[src/rtl/dom_pkg.sv]
// ---------------------------------------------------------------------------
// dom_pkg
//   Shared constants and helpers for the DOM multiplier scheduling slice.
//   - SHARES_DEF : default share count of the masked datapath
//   - share_w()  : width of one GF(2^2) operand in shared form (2*SHARES)
//   - rnd_w()    : width of the fresh randomness for one DOM multiplication
//   - clog2()    : ceiling log2, never smaller than 1 so it can size an index
//   No ports (package).
// ---------------------------------------------------------------------------
package dom_pkg;

  localparam int SHARES_DEF = 2;

  function automatic int share_w(input int shares);
    return 2 * shares;
  endfunction

  function automatic int rnd_w(input int shares);
    return shares * (shares - 1);
  endfunction

  // A result of 1 for n<=2 keeps single-entry selects legal.
  function automatic int clog2(input int n);
    int r;
    r = 0;
    for (int i = 0; i < 30; i++) begin
      if ((1 << i) < n) r = i + 1;
    end
    return (r < 1) ? 1 : r;
  endfunction

endpackage

[src/rtl/dom_rsp_fifo.sv]
// ---------------------------------------------------------------------------
// dom_rsp_fifo
//   Small synchronous FIFO holding multiplier responses until the consumer
//   takes them. Push and pop in the same cycle are allowed, including when
//   the FIFO is full (the slot being read is the slot being overwritten).
//   Ports:
//     clk, rst_n  : clock (rising edge), asynchronous active-low reset
//     push        : write push_data this cycle
//     push_data   : entry to store
//     pop         : consume the head this cycle (ignored when empty)
//     pop_data    : head entry
//     valid       : FIFO not empty
//     count       : number of stored entries (0..DEPTH)
// ---------------------------------------------------------------------------
module dom_rsp_fifo
  import dom_pkg::*;
#(
  parameter int DEPTH = 2,
  parameter int WIDTH = 6
) (
  input  logic                          clk,
  input  logic                          rst_n,
  input  logic                          push,
  input  logic [WIDTH-1:0]              push_data,
  input  logic                          pop,
  output logic [WIDTH-1:0]              pop_data,
  output logic                          valid,
  output logic [clog2(DEPTH+1)-1:0]     count
);

  localparam int PW = clog2(DEPTH);
  localparam int CW = clog2(DEPTH + 1);

  logic [WIDTH-1:0] mem [DEPTH];
  logic [PW-1:0]    wr_ptr;
  logic [PW-1:0]    rd_ptr;
  logic             full;
  logic             pop_eff;

  assign valid    = (count != '0);
  assign full     = (count == CW'(DEPTH));
  assign pop_eff  = pop & valid;
  assign pop_data = mem[rd_ptr];

  // Storage, pointers and occupancy. Pointers wrap explicitly so DEPTH need
  // not be a power of two.
  always_ff @(posedge clk or negedge rst_n) begin
    if (!rst_n) begin
      wr_ptr <= '0;
      rd_ptr <= '0;
      count  <= '0;
      for (int i = 0; i < DEPTH; i++) mem[i] <= '0;
    end else begin
      if (push) begin
        mem[wr_ptr] <= push_data;
        wr_ptr      <= (wr_ptr == PW'(DEPTH - 1)) ? '0 : wr_ptr + 1'b1;
      end
      if (pop_eff) begin
        rd_ptr <= (rd_ptr == PW'(DEPTH - 1)) ? '0 : rd_ptr + 1'b1;
      end
      case ({push, pop_eff})
        2'b10:   count <= count + 1'b1;
        2'b01:   count <= count - 1'b1;
        default: count <= count;
      endcase
    end
  end

  // Upstream credit accounting must make an overflowing push impossible.
  a_no_overflow: assert property (@(posedge clk) disable iff (!rst_n)
    !(push && full && !pop_eff));

endmodule

[src/rtl/dom_mul_sched.sv]
// ---------------------------------------------------------------------------
// dom_mul_sched
//   Round-robin scheduler sharing one pipelined DOM GF(2^2) multiplier
//   between NREQ requesters. An issue needs a valid request, fresh
//   randomness and a free response slot; the granted operands and the
//   randomness go to the multiplier in the same cycle. A tag pipe follows
//   the multiplier latency so each product is stored with its requester
//   index in a response FIFO, in issue order.
//
//   Build option DOM_SCHED_IDLE_ZERO_EN:
//     defined     : multiplier operands forced to zero in non-issue cycles
//     not defined : multiplier operands hold the last issued values
//
//   Ports:
//     ClkxCI, RstxBI : clock (rising edge), asynchronous active-low reset
//     ReqValidxSI    : request valid per requester
//     ReqReadyxSO    : one-hot grant (or zero) this cycle
//     ReqXxDI/ReqYxDI: operand shares, requester r at [r*2*SHARES +: 2*SHARES]
//     RndxDI/RndValidxSI/RndReadyxSO : fresh randomness handshake
//     MulXxDO/MulYxDO/MulZxDO : operands to the multiplier
//     MulQxDI        : product shares from the multiplier
//     RspValidxSO/RspIdxDO/RspQxDO/RspReadyxSI : response FIFO head
// ---------------------------------------------------------------------------
module dom_mul_sched
  import dom_pkg::*;
#(
  parameter int SHARES  = SHARES_DEF,
  parameter int NREQ    = 4,
  parameter int MUL_LAT = 1,
  parameter int RSP_DEP = 2
) (
  input  logic                          ClkxCI,
  input  logic                          RstxBI,
  input  logic [NREQ-1:0]               ReqValidxSI,
  output logic [NREQ-1:0]               ReqReadyxSO,
  input  logic [NREQ*share_w(SHARES)-1:0] ReqXxDI,
  input  logic [NREQ*share_w(SHARES)-1:0] ReqYxDI,
  input  logic [rnd_w(SHARES)-1:0]      RndxDI,
  input  logic                          RndValidxSI,
  output logic                          RndReadyxSO,
  output logic [share_w(SHARES)-1:0]    MulXxDO,
  output logic [share_w(SHARES)-1:0]    MulYxDO,
  output logic [rnd_w(SHARES)-1:0]      MulZxDO,
  input  logic [share_w(SHARES)-1:0]    MulQxDI,
  output logic                          RspValidxSO,
  output logic [clog2(NREQ)-1:0]        RspIdxDO,
  output logic [share_w(SHARES)-1:0]    RspQxDO,
  input  logic                          RspReadyxSI
);

  localparam int SW = share_w(SHARES);
  localparam int RW = rnd_w(SHARES);
  localparam int IW = clog2(NREQ);
  localparam int CW = clog2(RSP_DEP + 1);

  logic [IW-1:0]      rr_ptr;
  logic [IW-1:0]      grant_idx;
  logic [IW-1:0]      cand;
  logic               grant_found;
  logic               credit_ok;
  logic               issue;
  logic               pop;
  logic [CW-1:0]      credit_cnt;
  logic [SW-1:0]      sel_x;
  logic [SW-1:0]      sel_y;

  logic [MUL_LAT-1:0] tag_vld;
  logic [IW-1:0]      tag_idx [MUL_LAT];

  logic               fifo_valid;
  logic [IW+SW-1:0]   fifo_head;
  logic [CW-1:0]      fifo_count;

  // Round-robin search: first valid requester at or after the pointer.
  always_comb begin
    grant_found = 1'b0;
    grant_idx   = '0;
    cand        = '0;
    for (int k = 0; k < NREQ; k++) begin
      cand = IW'((int'(rr_ptr) + k) % NREQ);
      if (!grant_found && ReqValidxSI[cand]) begin
        grant_found = 1'b1;
        grant_idx   = cand;
      end
    end
  end

  // A pop this cycle frees a slot at the same edge the new issue claims one,
  // which is what lets a depth of MUL_LAT+1 sustain one issue per cycle.
  assign pop       = fifo_valid & RspReadyxSI;
  assign credit_ok = (credit_cnt != '0) | pop;
  assign issue     = grant_found & RndValidxSI & credit_ok;

  // Grant and randomness consumption are tied to the same issue so a Z value
  // is never shared between two multiplications.
  always_comb begin
    ReqReadyxSO = '0;
    if (issue) ReqReadyxSO[grant_idx] = 1'b1;
  end
  assign RndReadyxSO = issue;

  assign sel_x = ReqXxDI[int'(grant_idx)*SW +: SW];
  assign sel_y = ReqYxDI[int'(grant_idx)*SW +: SW];

`ifdef DOM_SCHED_IDLE_ZERO_EN
  assign MulXxDO = issue ? sel_x  : '0;
  assign MulYxDO = issue ? sel_y  : '0;
  assign MulZxDO = issue ? RndxDI : '0;
`else
  logic [SW-1:0] hold_x;
  logic [SW-1:0] hold_y;
  logic [RW-1:0] hold_z;

  // Holding registers keep the multiplier inputs quiet between issues.
  always_ff @(posedge ClkxCI or negedge RstxBI) begin
    if (!RstxBI) begin
      hold_x <= '0;
      hold_y <= '0;
      hold_z <= '0;
    end else if (issue) begin
      hold_x <= sel_x;
      hold_y <= sel_y;
      hold_z <= RndxDI;
    end
  end

  assign MulXxDO = issue ? sel_x  : hold_x;
  assign MulYxDO = issue ? sel_y  : hold_y;
  assign MulZxDO = issue ? RndxDI : hold_z;
`endif

  // Pointer moves past the winner only when something is actually issued.
  always_ff @(posedge ClkxCI or negedge RstxBI) begin
    if (!RstxBI) begin
      rr_ptr <= '0;
    end else if (issue) begin
      rr_ptr <= (grant_idx == IW'(NREQ - 1)) ? '0 : grant_idx + 1'b1;
    end
  end

  // Credits = free FIFO slots not yet claimed by in-flight multiplications.
  always_ff @(posedge ClkxCI or negedge RstxBI) begin
    if (!RstxBI) begin
      credit_cnt <= CW'(RSP_DEP);
    end else begin
      case ({issue, pop})
        2'b10:   credit_cnt <= credit_cnt - 1'b1;
        2'b01:   credit_cnt <= credit_cnt + 1'b1;
        default: credit_cnt <= credit_cnt;
      endcase
    end
  end

  // Tag pipe mirrors the multiplier register stages.
  always_ff @(posedge ClkxCI or negedge RstxBI) begin
    if (!RstxBI) begin
      tag_vld <= '0;
      for (int i = 0; i < MUL_LAT; i++) tag_idx[i] <= '0;
    end else begin
      tag_vld[0] <= issue;
      tag_idx[0] <= grant_idx;
      for (int i = 1; i < MUL_LAT; i++) begin
        tag_vld[i] <= tag_vld[i-1];
        tag_idx[i] <= tag_idx[i-1];
      end
    end
  end

  dom_rsp_fifo #(
    .DEPTH (RSP_DEP),
    .WIDTH (IW + SW)
  ) u_rsp_fifo (
    .clk       (ClkxCI),
    .rst_n     (RstxBI),
    .push      (tag_vld[MUL_LAT-1]),
    .push_data ({tag_idx[MUL_LAT-1], MulQxDI}),
    .pop       (pop),
    .pop_data  (fifo_head),
    .valid     (fifo_valid),
    .count     (fifo_count)
  );

  // Head fields read as zero when nothing is queued.
  assign RspValidxSO = fifo_valid;
  assign RspIdxDO    = fifo_valid ? fifo_head[IW+SW-1:SW] : '0;
  assign RspQxDO     = fifo_valid ? fifo_head[SW-1:0]     : '0;

  // Stored entries plus free credits can never exceed the FIFO depth.
  a_credit_bound: assert property (@(posedge ClkxCI) disable iff (!RstxBI)
    (32'(credit_cnt) + 32'(fifo_count)) <= RSP_DEP);

endmodule

[config.mk]
export PLATFORM = asap7
export DESIGN_NAME = dom_mul_sched
export DESIGN_NICKNAME = d
export VERILOG_FILES = /design/src/rtl/dom_pkg.sv /design/src/rtl/dom_rsp_fifo.sv /design/src/rtl/dom_mul_sched.sv
export SDC_FILE = /design/constraint.sdc
export NUM_CORES = 1
export LEC_CHECK = 0
export BUFFER_PORTS_ARGS = -buffer_cell BUFx3_ASAP7_75t_R
export CORE_UTILIZATION = 35
export CORNER = TC
export CTS_CLUSTER_SIZE = 10
export DETAILED_ROUTE_END_ITERATION = 16
export GPL_TIMING_DRIVEN = 0
export PLACE_DENSITY = 0.58
export SYNTH_ARGS = -nofsm -noshare
export SYNTH_HDL_FRONTEND = slang
export SYNTH_SLANG_ARGS = --single-unit
[constraint.sdc]
# times in ps, capacitances in fF
create_clock -name ClkxCI -period 350 [get_ports ClkxCI]
set_input_delay 0 -clock ClkxCI [delete_from_list [all_inputs] [get_ports ClkxCI]]
set_output_delay 0 -clock ClkxCI [all_outputs]
set_load 2 [all_outputs]
==> metrics.txt, run 1 <==
RSZ-0062 raised after global routing=no; WL/cell=about 1.5 µm; die span in y=11.0 µm; Yosys top cell area share=0.440; CTS max path bufs=2; total track usage=0.0642; Pleak=30.5 nW; DRC=0; Crit-path slowest cell=DFFASRHQNx1; post-CTS resize count=0; DRT Wirelength=~640 µm; Avg Cell Area, Syn=0.145 µm²; Final Non-Filler Cells=roughly 420; DP Worst Slack=~56 ps; CTS HTree Levels=2; largest net degree at the start of global routing=34; Finished Cell Area=42.0 µm²; Slew Limit Fails=0; crit path cell chain=INVx2, AOI221x1, BUFx3, OAI21x1, BUFx4f, AO21x1, OA222x2, BUFx3; register area=roughly 13 µm²; later-pin clock latency in the skew report=50 ps; pwr dens=18500 nW/µm²; final critical-path setup slack=12.8 ps; cell repeated most along the worst path=BUFx3; Worst path max stage delay=slightly above 80 ps; clock power share=0.081; worst-margin pin slew=around 140 ps; CTS tree=done; die area=roughly 120 µm²; Vias=roughly 2400; Logic pwr share=0.612; critical path class=flip-flop to output pin; share of flip-flops with an asynchronous set or reset=1.00; FF+latch count, synth=33; Die Wd=between 10 and 15 µm; startpoint types=flip-flop; internal power=around 0.5 mW; Syn. warnings=1; family with the most delay on the worst path=compound AO/OA/AOI/OAI gates; Overflow after GRT=0; via density per instance=between 5 and 6; hold_ws=1.58 ps; Tcrit/Tclk final=0.963; Num CTS Buffers=5; DR pass1 iterations=2; Finished Core Util=0.525; first-pass GRT wire length=~1000 µm; count of cell types in the netlist=28; CP Data Arrival Time=between 300 and 400 ps; Area contributors post-synth=DFFASRHQNx1 44%, OA211x2 9.4%, AO21x1 7.1%; antenna cells=0; Slew headroom=0.548; Initial Utilization=0.356; HPWL after detailed placement=453 µm; initial DRC count=67; Buf/Inv on CP=4; Seq pwr share=0.307; setup tns final=0 ps; area leader, netlist=DFFASRHQNx1; most common cell in the synthesized netlist=DFFASRHQNx1; Root Buffer=BUFx2; Synth Cell Area=approximately 28 µm²; Sink Count=33; Post-Synthesis Cells=a little under 200; top_reg_cell synth=DFFASRHQNx1; I/O pin cnt=slightly below 70; Seq/Total Area, Yosys=0.440; Site Rows=33; vias in the first global route=around 2300; ANT nets after route=0; clk_skew=3.92 ps; max-cap check violation count=0; total power draw=0.775 mW; Layout Nets=between 300 and 400; share of post-route cells with drive strength above 1=0.545; CP required=around 350 ps; placed cell area=between 30 and 40 µm²; Final Hold Viols=0; Worst setup EP type=output pin; Inst Count DP=approximately 360; Final setup viols=0; area grow syn2layout=47.7%; worst-path maximum fanout=10; fin crit period=337 ps; Clk pin slew, worst setup/hold paths=~31 ps; net switching power=~0.28 mW; Final GP Congestion=approximately 0.53; most instantiated cells after synthesis=33 x DFFASRHQNx1, 23 x AO21x1, 23 x OA211x2; switching share of power=0.366; Multi-input gate area=roughly 14 µm²; Core Area=79.9 µm²; worst vdd ir=around 0.0046 V; Hold WC Path Type=input port to asynchronous set/reset pin; fmax=2970 MHz; outcome=finished, final reports clean; I/O Buffers=67; Fillers=between 400 and 500
## cell type report
type / count / area share
Clock buffer: 7 / 0.0146
Multi-Input combinational cell: 127 / 0.329
Buffer: 10 / 0.0219
Timing Repair Buffer: 117 / 0.229
Tap cell: 66 / 0.0459
Sequential cell: 33 / 0.298
Tie cell: 33 / 0.0344
Inverter: 25 / 0.0271
## cells by family after synthesis
kind of cell           after synthesis  synth area share
AO/OA/AOI/OAI                       75             0.302
XOR/XNOR                             6            0.0339
buffers and inverters               35            0.0724
flip-flops                          33             0.440
other                                1           0.00154
AND/OR/NAND/NOR                     46             0.150
## path summary, 6_finish.rpt
| path | start | to | slack, ps | depth (start not counted) |
|---|---|---|---|---|
| max in group asynchronous | RstxBI | credit_cnt[1]$_DFFE_PN1P_ | 279 | 3 |
| min in group ClkxCI | RspReadyxSI | u_rsp_fifo.count[1]$_DFFE_PN0P_ | 4 | 5 |
| worst min-delay path | RstxBI | u_rsp_fifo.mem[4]$_DFFE_PN0P_ | 2 | 3 |
| worst max-delay path | rr_ptr[1]$_DFFE_PN0P_ | MulYxDO[2] | 13 | 8 |
| worst min register to register | u_rsp_fifo.mem[10]$_DFFE_PN0P_ | u_rsp_fifo.mem[10]$_DFFE_PN0P_ | 59 | 1 |
| worst max register to register | rr_ptr[1]$_DFFE_PN0P_ | hold_y[2]$_DFF_PN0_ | 48 | 8 |
## layer usage
metal / up-vias / GRT usage / wire length, µm
M1: 972 / - / -
M2: 1303 / 0.134 / 247
M3: 126 / 0.125 / 303
M4: 30 / 0.0330 / 61
M5: 0 / 0.0230 / 22
M6: 0 / 0 / 0
M7: - / 0 / 0
## worst min-delay path, cell delays in order
cell	delay (ps)
BUFx2	13
BUFx3	15
BUFx2	66
## cells in the final DEF, fill, tap and decap left out, types with 3 or more instances in the layout
cell type	n
DFFASRHQNx1	33
NAND2x1	21
INVx1	22
AOI21x1	4
OA222x2	8
XNOR2x2	5
AND3x1	8
OA21x2	11
AO21x1	23
OA211x2	23
OR3x1	3
NOR2x1	6
BUFx2	57
BUFx3	72
INVx2	3
TIEHIx1	33
## power by group through the flow
stage	clock (mW)	sequential, mW	combinational (mW)
final	0.0625	0.238	0.474
after CTS	0.0637	0.239	0.467
after floorplan	0	0.238	0.314
after global placement	0	0.242	0.425
after detailed placement	0	0.243	0.424
after global routing	0.0671	0.242	0.498
## repair_timing
action	in CTS	in global routing
endpoints found under the hold margin	54	4
hold buffers	41	4
gates cloned	0	1
pin swaps	2	1
setup buffers	1	3
endpoints found under the setup margin	8	8
## flip-flops by register name, indices dropped and copies added (netlist names)
signal	count
credit_cnt	2
hold_x	4
hold_y	4
hold_z	2
rr_ptr	2
tag_idx	2
tag_vld	1
u_rsp_fifo.count	2
u_rsp_fifo.mem	12
u_rsp_fifo.rd_ptr	1
u_rsp_fifo.wr_ptr	1
Note: power is estimated with default switching activity, not from simulation.
==> run 2: changes to the inputs <==
--- a/config.mk
+++ b/config.mk
@@ -12,6 +12,7 @@
 export DETAILED_ROUTE_END_ITERATION = 16
 export GPL_TIMING_DRIVEN = 0
 export PLACE_DENSITY = 0.58
+export REMOVE_ABC_BUFFERS = 1
 export SYNTH_ARGS = -nofsm -noshare
 export SYNTH_HDL_FRONTEND = slang
 export SYNTH_SLANG_ARGS = --single-unit
==> metrics.txt, run 2 (synthesis results as in run 1) <==
ANT nets after route=0 (unchanged); max-cap check violation count=0 (unchanged); Num CTS Buffers=5 (unchanged); die area=121 µm² (unchanged); via density per instance=5.92 (+1.8%); outcome=finished, final reports clean; I/O pin cnt=68 (unchanged); Critical R2R Launch=rr_ptr[1]$_DFFE_PN0P_; Layout Nets=399 (+0.25%); DP Worst Slack=-34.0 ps (-90.3 ps); Initial Utilization=0.356 (unchanged); Fillers=469 (+2.4%); initial DRC count=36 (-46%); Overflow after GRT=0 (unchanged); critical path class=flip-flop to output pin; Die Wd=11.0 µm (unchanged); Vias=2487 (+2.3%); Slew headroom=0.525 (-0.0228); worst vdd ir=0.00404 V (-12%); worst-margin pin slew=152 ps (+7.30 ps); pwr dens=18700 nW/µm² (+1.2%); Worst path max stage delay=84 ps (about the same); Sink Count=33 (unchanged); first-pass GRT wire length=1070 µm (+5.3%); register area=12.5 µm² (unchanged); setup tns final=0 ps (unchanged); Core Area=79.9 µm² (unchanged); antenna cells=0 (unchanged); number of flip-flops in the largest register=12 (unchanged); Site Rows=33 (unchanged); Hold WC Path Type=input port to asynchronous set/reset pin; Worst setup startpoint=rr_ptr[1]$_DFFE_PN0P_; largest net degree at the start of global routing=34 (unchanged); Buf/Inv on CP=1 (-3); Final Hold Viols=0 (unchanged); Multi-input gate area=14.0 µm² (+1.3%); area grow syn2layout=49.0%; WL M3=304 µm (+0.33%); Crit-path slowest cell=DFFASRHQNx1; CTS max path bufs=2 (unchanged); I/O Buffers=67 (unchanged); M2 Routed Length=249 µm (+0.81%); crit path cell chain=AND3x1, AO221x1, AOI21x1, OR2x6, OA222x2, BUFx3; HPWL after detailed placement=443 µm (-2.2%); M4 routed WL=80 µm (+31%); Pleak=31.1 nW (+1.7%); Final GP Congestion=0.559 (+5.7%); CP required=350 ps (about the same); Tcrit/Tclk final=0.961 (-0.00197); placed cell area=36.7 µm² (-2.4%); Worst setup EP type=output pin; vias in the first global route=2400 (+2.8%); final critical-path setup slack=13.5 ps (+0.689 ps); share of post-route cells with drive strength above 1=0.548 (+0.00257); Clk pin slew, worst setup/hold paths=32 ps (+2 ps); startpoint types=flip-flop; Root Buffer=BUFx2; Finished Cell Area=42.3 µm² (+0.87%); Slew Limit Fails=0 (unchanged); most frequent cells in the layout=79 x BUFx3, 51 x BUFx2, 33 x DFFASRHQNx1, 33 x TIEHIx1; Biggest register=u_rsp_fifo.mem; CTS tree=done; DRT Wirelength=656 µm (+3.3%); die span in y=11.0 µm (unchanged); WL/cell=1.56 µm (+2.8%); CP Data Arrival Time=337 ps (about the same); RSZ-0062 raised after global routing=no; hold_ws=0.799 ps (-0.781 ps); DRC=0 (unchanged); worst-path maximum fanout=8 (-2); fin crit period=337 ps (-0.689 ps); total track usage=0.0686 (+0.00440); top flop regs=u_rsp_fifo.mem: 12 flops, hold_x: 4 flops, hold_y: 4 flops; Finished Core Util=0.530 (+0.00456); fmax=2970 MHz (+0.20%); DR pass1 iterations=4 (+2); CTS HTree Levels=2 (unchanged); family with the most delay on the worst path=compound AO/OA/AOI/OAI gates; clk_skew=4.31 ps (+0.382 ps); Final setup viols=0 (unchanged); most common cell after layout, fill and taps aside=BUFx3; later-pin clock latency in the skew report=52 ps (about the same)
## run 2: area by class of cell
| class | count | share of cell area |
|---|---|---|
| inverter | 25 | 0.0276 |
| tie | 33 | 0.0341 |
| timing repair buffer | 127 | 0.251 |
| sequential | 33 | 0.296 |
| clock buffer | 7 | 0.0145 |
| tap | 66 | 0.0455 |
| clock inverter | 1 | 0.00172 |
| multi-input combinational | 128 | 0.330 |
## run 2: worst paths after layout
check                      cells after the start                         endpoint  slack [ps]
max                                            6                       MulXxDO[2]          13
min                                            3              hold_z[0]$_DFF_PN0_         0.8
max reg2reg                                    6              hold_x[2]$_DFF_PN0_          51
min reg2reg                                    1   u_rsp_fifo.mem[10]$_DFFE_PN0P_          56
max in group asynchronous                      3        credit_cnt[1]$_DFFE_PN1P_         282
min in group ClkxCI                            5  u_rsp_fifo.count[1]$_DFFE_PN0P_           3
## run 2: worst register-to-register path: stages, from the launching register on
cell	delay, ps
DFFASRHQNx1	84
AND3x1	26
AO221x1	33
AOI21x1	41
OR2x6	42
OA222x2	39
BUFx2	19
## run 2: metal layers
metal | track usage | vias up | part of all wire
M7 | 0 | - | 0
M6 | 0 | 0 | 0
M5 | 0.0244 | 0 | 0.032
M4 | 0.0443 | 27 | 0.12
M3 | 0.132 | 136 | 0.46
M2 | 0.137 | 1347 | 0.38
M1 | - | 977 | -
## run 2: what timing repair did
| action | 4_1_cts | 5_1_grt |
|---|---|---|
| endpoints found under the hold margin | 54 | 0 |
| setup endpoints to repair | 22 | 8 |
| setup buffers | 9 | 6 |
| gates cloned | 1 | 0 |
| pin swaps | 3 | 0 |
| resized for setup | 2 | 1 |
| hold buffers | 45 | 0 |
## run 2: through the flow
step / power, mW / instances
6_report: 0.792 / 420
5_1_grt: 0.826 / 420
4_1_cts: 0.783 / 414
3_5_place_dp: 0.650 / 351
3_3_place_gp: 0.648 / 351
2_1_floorplan: 0.534 / 218
## run 2: where the power goes
part	leakage (nW)	total, mW	switching, mW	internal (mW)
Sequential	5.96	0.243	0.0490	0.194
Combinational	24.4	0.481	0.204	0.277
Clock	0.725	0.0672	0.0392	0.0280
Total	31.1	0.792	0.292	0.499
